**src/rtl/cmdin_stream_monitor_pkg.sv**
```systemverilog
// Shared command-in constants, monitor error codes and parser states.
package cmdin_stream_monitor_pkg;

    // Header word layout
    localparam int CMD_TYPE_L      = 0;
    localparam int CMD_TYPE_H      = 7;
    localparam int NUM_ARGS_OFFSET = 8;
    localparam int DESTID_L        = 32;
    localparam int DESTID_H        = 39;

    localparam logic [7:0] HWR_CMDOUT_ID_BYTE = 8'h11;

    // TID word: non-zero top byte marks an accelerator-originated task
    localparam int ACC_TASK_L = 56;

    // Argument flag word carries the argument index in its upper half
    localparam int ARG_FLAG_IDX_L = 32;

    localparam logic [7:0] EXEC_TASK_CODE      = 8'h01;
    localparam logic [7:0] SETUP_HW_INST_CODE  = 8'h02;
    localparam logic [7:0] EXEC_PERI_TASK_CODE = 8'h05;

    typedef enum logic [3:0] {
        ErrNone        = 4'd0,
        ErrBadType     = 4'd1,
        ErrBadDestid   = 4'd2,
        ErrTooManyArgs = 4'd3,
        ErrDestRange   = 4'd4,
        ErrDestChange  = 4'd5,
        ErrAccNotExec  = 4'd6,
        ErrAccNoargs   = 4'd7,
        ErrArgIdx      = 4'd8,
        ErrEarlyLast   = 4'd9,
        ErrMissingLast = 4'd10
    } CmdinMonErr_t;

    typedef enum logic [2:0] {
        StHeader,
        StTid,
        StPtid,
        StPeriod,
        StArgFlag,
        StArg,
        StDrain
    } cmdin_mon_state_e;

    function automatic logic is_known_code(input logic [7:0] code);
        return (code == EXEC_TASK_CODE) || (code == SETUP_HW_INST_CODE) ||
               (code == EXEC_PERI_TASK_CODE);
    endfunction

endpackage

```
**src/rtl/cmdin_mon_stats.sv**
```systemverilog
// Per-accelerator saturating command counters with a registered read port.
module cmdin_mon_stats
    import cmdin_stream_monitor_pkg::*;
#(
    parameter int NUM_ACCS = 16,
    parameter int CNT_W    = 32,
    parameter int ACC_ID_W = 4
) (
    input  logic                clk,
    input  logic                rst,
    input  logic                inc_i,
    input  logic [ACC_ID_W-1:0] inc_sel_i,
    input  logic                clear_i,
    input  logic [ACC_ID_W-1:0] rd_sel_i,
    output logic [CNT_W-1:0]    rd_data_o
);

    logic [CNT_W-1:0] cnt_q [NUM_ACCS];
    logic [CNT_W-1:0] rd_mux;
    logic [CNT_W-1:0] rd_data_q;

    for (genvar i = 0; i < NUM_ACCS; i++) begin : g_cnt
        // Saturating increment; clear overrides a coincident increment
        always_ff @(posedge clk) begin
            if (rst || clear_i) begin
                cnt_q[i] <= '0;
            end else if (inc_i && (inc_sel_i == ACC_ID_W'(i)) && (cnt_q[i] != '1)) begin
                cnt_q[i] <= cnt_q[i] + 1'b1;
            end
        end
    end

    // Read select; out-of-range selects read as zero
    always_comb begin
        rd_mux = '0;
        for (int i = 0; i < NUM_ACCS; i++) begin
            if (rd_sel_i == ACC_ID_W'(i)) rd_mux = cnt_q[i];
        end
    end

    // Registered read port, zeroed together with the bank
    always_ff @(posedge clk) begin
        if (rst || clear_i) rd_data_q <= '0;
        else                rd_data_q <= rd_mux;
    end

    assign rd_data_o = rd_data_q;

endmodule

```
**src/rtl/cmdin_stream_monitor.sv**
```systemverilog
// Passive command-in AXI-Stream parser: latches the first violation, resyncs on
// packet boundaries and counts good commands and violating packets.
module cmdin_stream_monitor
    import cmdin_stream_monitor_pkg::*;
#(
    parameter int NUM_ACCS = 16,
    parameter int MAX_ARGS = 15,
    parameter int CNT_W    = 32,
    localparam int ACC_ID_W = (NUM_ACCS > 1) ? $clog2(NUM_ACCS) : 1
) (
    input  logic                clk,
    input  logic                rst,
    input  logic                s_valid,
    input  logic                s_ready,
    input  logic [63:0]         s_data,
    input  logic                s_last,
    input  logic [7:0]          s_dest,
    input  logic                clear_err,
    input  logic                clear_stats,
    output logic                err_valid,
    output logic [3:0]          err_code,
    output logic [7:0]          err_dest,
    output logic [7:0]          err_word,
    output logic [63:0]         err_data,
    output logic                busy,
    input  logic [ACC_ID_W-1:0] stat_sel,
    output logic [CNT_W-1:0]    stat_cmds,
    output logic [CNT_W-1:0]    total_cmds,
    output logic [CNT_W-1:0]    total_errs
);

    cmdin_mon_state_e state_q, state_d;
    logic [7:0]  code_q, code_d;
    logic [7:0]  nargs_q, nargs_d;
    logic [7:0]  dest_q, dest_d;
    logic [7:0]  idx_q, idx_d;
    logic [7:0]  word_q, word_d;
    logic        pkt_err_q, pkt_err_d;

    logic        err_valid_q;
    logic [3:0]  err_code_q;
    logic [7:0]  err_dest_q, err_word_q;
    logic [63:0] err_data_q;
    logic [CNT_W-1:0] total_cmds_q, total_errs_q;

    logic         beat, final_w, pkt_end, good_pkt, err_inc, any_hit, acc_task;
    logic [10:1]  hits;
    CmdinMonErr_t first_err;

    logic [7:0] hdr_code, hdr_nargs;
    assign beat      = s_valid && s_ready;
    assign hdr_code  = s_data[CMD_TYPE_H:CMD_TYPE_L];
    assign hdr_nargs = s_data[NUM_ARGS_OFFSET +: 8];
    assign acc_task  = s_data[63:ACC_TASK_L] != '0;

    // Next-state parse of the current beat and per-beat violation detection
    always_comb begin
        state_d   = state_q;
        code_d    = code_q;
        nargs_d   = nargs_q;
        dest_d    = dest_q;
        idx_d     = idx_q;
        word_d    = word_q;
        pkt_err_d = pkt_err_q;
        hits      = '0;
        final_w   = 1'b0;
        pkt_end   = 1'b0;
        if (beat) begin
            unique case (state_q)
                StHeader: begin
                    code_d   = hdr_code;
                    nargs_d  = hdr_nargs;
                    dest_d   = s_dest;
                    idx_d    = '0;
                    hits[1]  = !is_known_code(hdr_code);
                    hits[2]  = (hdr_code != SETUP_HW_INST_CODE) &&
                               (s_data[DESTID_H:DESTID_L] != HWR_CMDOUT_ID_BYTE);
                    hits[3]  = hdr_nargs > 8'(MAX_ARGS);
                    hits[4]  = {1'b0, s_dest} >= 9'(NUM_ACCS);
                    state_d  = StTid;
                end
                StTid: begin
                    hits[6] = acc_task && (code_q != EXEC_TASK_CODE);
                    hits[7] = acc_task && (nargs_q == '0);
                    final_w = code_q == SETUP_HW_INST_CODE;
                    state_d = StPtid;
                end
                StPtid: begin
                    if (code_q == EXEC_PERI_TASK_CODE) state_d = StPeriod;
                    else if (nargs_q != '0)           state_d = StArgFlag;
                    else                              final_w = 1'b1;
                end
                StPeriod: begin
                    if (nargs_q != '0) state_d = StArgFlag;
                    else               final_w = 1'b1;
                end
                StArgFlag: begin
                    hits[8] = s_data[63:ARG_FLAG_IDX_L] != {24'h0, idx_q};
                    state_d = StArg;
                end
                StArg: begin
                    idx_d = idx_q + 8'd1;
                    if (idx_d == nargs_q) final_w = 1'b1;
                    else                  state_d = StArgFlag;
                end
                StDrain: begin
                    if (s_last) begin
                        pkt_end = 1'b1;
                        state_d = StHeader;
                    end
                end
                default: state_d = StHeader;
            endcase

            if (state_q != StDrain) begin
                if (state_q != StHeader) hits[5] = s_dest != dest_q;
                hits[9]  = s_last && !final_w;
                hits[10] = !s_last && final_w;
                if (s_last) begin
                    // Either the packet completed or it ended early; both resync here
                    pkt_end = 1'b1;
                    state_d = StHeader;
                end else if (hits[10]) begin
                    state_d = StDrain;
                end else if ((state_q == StHeader) && (hits[1] || hits[3])) begin
                    // Header cannot be trusted to frame the packet; skip to last
                    state_d = StDrain;
                end
            end

            word_d = pkt_end ? 8'd0 : word_q + 8'd1;
        end

        any_hit = |hits;
        if (any_hit) pkt_err_d = 1'b1;
        if (pkt_end) pkt_err_d = 1'b0;
        good_pkt = pkt_end && !pkt_err_q && !any_hit;
        err_inc  = any_hit && !pkt_err_q;

        first_err = ErrNone;
        for (int i = 10; i >= 1; i--) begin
            if (hits[i]) first_err = CmdinMonErr_t'(4'(i));
        end
    end

    // Parser state registers
    always_ff @(posedge clk) begin
        if (rst) begin
            state_q   <= StHeader;
            code_q    <= '0;
            nargs_q   <= '0;
            dest_q    <= '0;
            idx_q     <= '0;
            word_q    <= '0;
            pkt_err_q <= 1'b0;
        end else begin
            state_q   <= state_d;
            code_q    <= code_d;
            nargs_q   <= nargs_d;
            dest_q    <= dest_d;
            idx_q     <= idx_d;
            word_q    <= word_d;
            pkt_err_q <= pkt_err_d;
        end
    end

    // Sticky first-error capture; a new error beats a coincident clear
    always_ff @(posedge clk) begin
        if (rst) begin
            err_valid_q <= 1'b0;
            err_code_q  <= '0;
            err_dest_q  <= '0;
            err_word_q  <= '0;
            err_data_q  <= '0;
        end else if (any_hit && (!err_valid_q || clear_err)) begin
            err_valid_q <= 1'b1;
            err_code_q  <= first_err;
            err_dest_q  <= s_dest;
            err_word_q  <= word_q;
            err_data_q  <= s_data;
        end else if (clear_err) begin
            err_valid_q <= 1'b0;
            err_code_q  <= '0;
            err_dest_q  <= '0;
            err_word_q  <= '0;
            err_data_q  <= '0;
        end
    end

    // Saturating totals; clear overrides a coincident increment
    always_ff @(posedge clk) begin
        if (rst || clear_stats) begin
            total_cmds_q <= '0;
            total_errs_q <= '0;
        end else begin
            if (good_pkt && (total_cmds_q != '1)) total_cmds_q <= total_cmds_q + 1'b1;
            if (err_inc && (total_errs_q != '1))  total_errs_q <= total_errs_q + 1'b1;
        end
    end

    cmdin_mon_stats #(
        .NUM_ACCS (NUM_ACCS),
        .CNT_W    (CNT_W),
        .ACC_ID_W (ACC_ID_W)
    ) u_stats (
        .clk       (clk),
        .rst       (rst),
        .inc_i     (good_pkt),
        .inc_sel_i (dest_q[ACC_ID_W-1:0]),
        .clear_i   (clear_stats),
        .rd_sel_i  (stat_sel),
        .rd_data_o (stat_cmds)
    );

    assign err_valid  = err_valid_q;
    assign err_code   = err_code_q;
    assign err_dest   = err_dest_q;
    assign err_word   = err_word_q;
    assign err_data   = err_data_q;
    assign busy       = state_q != StHeader;
    assign total_cmds = total_cmds_q;
    assign total_errs = total_errs_q;

endmodule

```
**config.mk**
```make
export PLATFORM = asap7
export DESIGN_NAME = cmdin_stream_monitor
export DESIGN_NICKNAME = d
export VERILOG_FILES = /design/src/rtl/cmdin_stream_monitor_pkg.sv /design/src/rtl/cmdin_mon_stats.sv /design/src/rtl/cmdin_stream_monitor.sv
export SDC_FILE = /design/constraint.sdc
export NUM_CORES = 2
export LEC_CHECK = 0
export BUFFER_PORTS_ARGS = -buffer_cell BUFx2_ASAP7_75t_R
export CAP_MARGIN = 15
export CORE_MARGIN = 1
export CORE_UTILIZATION = 38
export CORNER = BC
export DETAILED_ROUTE_END_ITERATION = 8
export GPL_TIMING_DRIVEN = 0
export PLACE_DENSITY_LB_ADDON = 0.3
export SLEW_MARGIN = 5
export SYNTH_ARGS = -nofsm -noshare
export SYNTH_HDL_FRONTEND = slang
export SYNTH_SLANG_ARGS = --single-unit
```
**constraint.sdc**
```tcl
# times in ps, capacitances in fF
create_clock -name clk -period 360 [get_ports clk]
set_input_delay 18 -clock clk [delete_from_list [all_inputs] [get_ports clk]]
set_output_delay 18 -clock clk [all_outputs]
set_load 2 [all_outputs]
```
# After elaboration in Yosys (flattened, before gate mapping)
# Memory sizes are Yosys's and may differ from the RTL's.
# Index checks and enable logic that the tools add are counted.
# classes
addsub,20
mul,0
n_div,0
order_cmp,2
n_eq_ne,66
shift,0
n_mux,131
n_bitwise,16
reduce_logical,69
# op_table
cell,count
$mux W32,32
$add A32 B1 Y32 const B,18
$ne A32 B32 Y1 const B,18
$mux W64,2
$mux W1,65
$eq A4 B4 Y1 const B,16
$mux W4,14
$logic_and A1 B1 Y1,45
$eq A4 B3 Y1 const B,8
$mux W8,4
$ne A32 B8 Y1,1
$mux W3,8
$pmux W3 S7,1
$add A8 B1 Y8 const B,2
$eq A4 B2 Y1 const B,4
$eq A8 B2 Y1 const B,2
$eq A8 B3 Y1 const B,2
$or A1 B1 Y1,16
$pmux W8 S2,1
$reduce_bool A8 Y1,2
$mux W10,1
$reduce_or A10 Y1,1
$eq A3 B3 Y1 const B,3
$eq A4 B1 Y1 const B,2
other kinds (22),36
# totals
register_bits,225
latch_bits,0
ram_bits,512
mem_bits_ro,0
input_bits,83
output_inout_bits,182
elab_cells,320
memories,1
# memory_table
name,depth,word_bits,rd,rd_ports_with_merged_regs,wr,line,text
u_stats.cnt_q,16,32,16,0,16,cmdin_mon_stats.sv:18,logic [CNT_W-1:0] cnt_q [NUM_ACCS];

# Logic depth before layout (Yosys ltp)
# depth
depth_word,20
ltp_mapped,14
ltp_nobuf,9

# By module
# A second synthesis with hierarchy kept.
# unflattened
hier_cells,4877
area_unflattened_um2,607.884
# modules_own_cells
module,n_inst,cells_each,area_each_um2,seq_area_each_um2
cmdin_mon_stats,1,3715,464.563,158.630
cmdin_stream_monitor,1,1162,143.321,56.279

# Worst setup path after synthesis
# Ideal clock, no wire load.
# synth_path
kind,register to register
from,"memory u_stats.cnt_q[1][1], in the netlist u_stats.cnt_q[0][33]"
to,"memory u_stats.cnt_q[1][6], in the netlist u_stats.cnt_q[0][38]"
setup_time_ps,15.1
arrival_ps,364.6
required_time_ps,344.9
slack_ps,-19.7
stages_incl_launch_ff,12
path_buffers,2
synth_period_minus_slack_ps,379.7
path_cell_list,DFFHQNx1 OR5x1 OR4x2 OR5x1 OR4x2 OR5x1 NOR3x1 OA21x2 BUFx3 BUFx3 AO21x1 OA21x2
# synth_lines
item,line
"start, declared",cmdin_mon_stats.sv:18

==> summary.md <==
| Metric | Value |
|---|---|
| Hold Path Class | `input pin to flop` |
| Crit start category | `flop` |
| Ys async rst share | `0%` |
| M2 Wirelength | `a little under 7 mm` |
| I/O pins | `265` |
| Clk Latency, worst-skew pair | `a little over 80 ps` |
| Number of cell rows | `148` |
| Setup crit start | `idx_q[0]` |
| Finish-stage setup viols | `77` |
| Mapped Cells | `5041` |
| Vias in the first global route | `between 40000 and 50000` |
| P_int | `between 4000 and 5000 uW` |
| CORE AREA | `around 1600 um^2` |
| Routed WL | `19.4 mm` |
| Crit Reg-Reg Startpoint | `idx_q[0]` |
| # diodes | `0` |
| IO buf count | `roughly 260` |
| YS warnings | `1` |
| M4 wire len | `2.30 mm` |
| Final Hold Fails | `0` |
| Crit. End Element | `flop` |
| Layout Nets | `5991` |
| Hold path start | `s_data[60]` |
| Root Buffer | `BUFx8` |
| CTS buffer count | `40` |
| Min Hold Slack | `6.20 ps` |
| Filler cells | `~7700` |
| Gp weighted congestion | `between 0.6 and 0.7` |
| Max Clk Rate | `around 2.7 GHz` |
| Slew HR | `~72%` |
| Final ANT Viol Nets | `0` |
| RSZ-0062 raised after global routing | `true` |
| Ys flop type | `DFFHQNx1` |
| Syn avg cell area | `between 0.1 and 0.15 um^2` |
| WL/cell | `3.07 um` |
| Cells after DPL | `5674` |
| Netlist cell types | `41` |
| Reg power frac | `slightly below 50%` |
| Largest net degree at the start of global routing | `25` |
| Comb power frac | `between 10 and 15%` |
| Status | `finished, violations left` |
| Critical path class | `flop to flop` |
| Pwr per Cell Area | `~9400 nW/um^2` |
| WP data arrival | `roughly 430 ps` |
| Switching power total | `approximately 1800 uW` |
| Top-count cell post-synth | `DFFHQNx1` |
| Die Wd | `between 40 and 50 um` |
| H-tree levels | `2` |
| Share of cells above drive strength 1 | `approximately 37%` |
| Die footprint | `~1800 um^2` |
| Yosys top cell area share | `a little over a third` |
| Number of synthesized register bits | `between 700 and 800` |
| M3 wire len | `9.74 mm` |
| Initial drt markers | `roughly 1400` |
| CP max FO | `7` |
| Largest area contributor in the netlist | `DFFHQNx1` |
| Synth top cells by count | `737 x DFFHQNx1, 538 x INVx1, 487 x AO21x1, 391 x OR3x1, 309 x OAI21x1` |
| Die H | `42.3 um` |
| Sw Ratio | `26.4%` |
| TritonRoute pass-1 iters | `4` |
| Worst slew pin tran | `around 90 ps` |
| Detailed-route DRC error count | `0` |
| Final period utilization | `102%` |
| Layout Cells excl Fill | `around 6300` |
| Leak Pwr | `0.495 uW` |
| DP Worst Slack | `-67.9 ps` |
| Area Growth Syn to Fin | `16.6%` |
| Syn nets | `5124` |
| First-pass GRT wire length | `~27 mm` |
| Final Max Slew Viols | `0` |
| Worst Skew | `10.7 ps` |
| Reg clk slew, reported paths | `between 15 and 20 ps` |
| VDD IR-drop max | `between 4 and 5 mV` |
| DP Wirelength | `approximately 14 mm` |
| Synthesized area | `just over 600 um^2` |
| Clock Power Share | `a little under two fifths` |
| Req. time, crit path | `426 ps` |
| CTS max path bufs | `3` |
| Via count | `approximately 53000` |
| Register area share after synthesis | `a little over a third` |
| Final worst setup slack | `-7.71 ps` |
| Clk sinks | `737` |
| TritonCTS clock tree | `done` |
| Largest cells by area after synthesis | `DFFHQNx1 35%, AO21x1 6.9%, OAI21x1 5.8%, OR3x1 5.5%, OA21x2 4.1%` |
| Max_cap viols | `0` |
| Grt total ovfl | `0` |
| GRT Total Usage | `12.3%` |
| Fin crit period | `between 300 and 400 ps` |
| Vias per cell | `~8.4` |
| Initial core utilization | `between 30% and 40%` |
| Failing checks | `setup timing` |
repair_timing:
| item | CTS | global route |
|---|---|---|
| gates cloned | 2 | 14 |
| endpoints found under the hold margin | 118 | 0 |
| gates resized for setup | 178 | 158 |
| setup buffers | 73 | 106 |
| endpoints found under the setup margin | 645 | 522 |
| pin swaps | 52 | 66 |
| hold buffers | 372 | 0 |
worst paths after layout:
path / to / slack (ps) / depth (start not counted)
setup reg to reg: u_stats.cnt_q[1][6] / -8 / 14
setup / recovery: u_stats.cnt_q[1][6] / -8 / 14
hold / removal: err_data[60] / 6 / 7
hold reg to reg: total_cmds[31] / 39 / 1
per-layer routing:
metal | GRT usage (%) | share of wire [%] | vias up
M7 | 0.0246 | 0.026 | -
M6 | 0 | 0.021 | 4
M5 | 1.73 | 2.1 | 6
M4 | 3.51 | 12 | 362
M3 | 26.0 | 50 | 3805
M2 | 28.0 | 36 | 29300
M1 | - | - | 19600
power by group through the flow:
stage	logic, uW	registers (uW)	clock network (uW)
finish	957	3270	2520
global route	981	3270	2610
CTS	883	3280	2520
detailed placement	752	3380	0
global placement	748	3380	0
floorplan	567	3360	0
cell usage in the layout, fill, tap and decap left out, types with 104 or more instances in the layout:
| cell | Yosys | routed |
|---|---|---|
| BUFx2 | 300 | 837 |
| DFFHQNx1 | 737 | 714 |
| INVx1 | 538 | 537 |
| AO21x1 | 487 | 481 |
| OR3x1 | 391 | 382 |
| OAI21x1 | 309 | 309 |
| OR2x2 | 269 | 268 |
| OA21x2 | 245 | 245 |
| NAND2x1 | 246 | 243 |
| BUFx3 | 5 | 208 |
| NOR2x1 | 198 | 193 |
| AND3x1 | 184 | 182 |
| OR4x1 | 191 | 168 |
| AOI21x1 | 163 | 163 |
| OA211x2 | 104 | 104 |
logic make-up (layout without fill, tap and decap cells):
family                 count (synthesis)  count (layout)  synth area share [%]
XOR/XNOR                              97              97                  2.52
buffers and inverters                847            1745                  7.55
AO/OA/AOI/OAI                       1608            1608                  28.9
flip-flops                           737             737                  34.9
AND/OR/NAND/NOR                     1752            1753                  26.2
registers in the layout (all words and copies together), names as in the netlist, 4 cells and up:
name               count
idx_q                  8
err_data              64
total_errs            32
total_cmds            32
dest_q                 8
err_code               4
err_dest               8
code_q                 8
u_stats.rd_data_o     32
u_stats.cnt_q        512
nargs_q                8
word_q                 8
err_word               8
per-stage QoR:
step           total power, uW  util (%)  area [um^2]  setup TNS, ps
5_1_grt                   6860      44.7          719          -1226
6_report                  6750      44.7          719           -277
3_5_place_dp              4130      40.2          647         -21553
3_3_place_gp              4130      40.2          647         -20670
4_1_cts                   6680      43.7          703          -3.00
2_1_floorplan             3930         -          617           -233
critical path, cell delays in order (launching register included):
cell and delay, ps:
DFFHQNx1 40, BUFx6f 17, OR5x1 31, BUFx3 18, OA21x2 18, OA211x2 26, AND4x1 15, AO31x2 20
OR3x2 36, BUFx6f 21, OR4x1 35, BUFx6f 21, BUFx12f 17, OAI21x1 8, OA21x2 17
layout make-up:
class,instances,area (um^2),area share [%]
multi-input combinational,3458,358,49.8
sequential,737,215,30.0
timing repair buffer,828,65.1,9.05
buffer,305,28.3,3.94
inverter,538,23.5,3.28
clock buffer,67,17.1,2.38
tap,371,10.8,1.51
clock inverter,7,0.729,0.101
No activity file was read; power rests on OpenSTA's default activity.
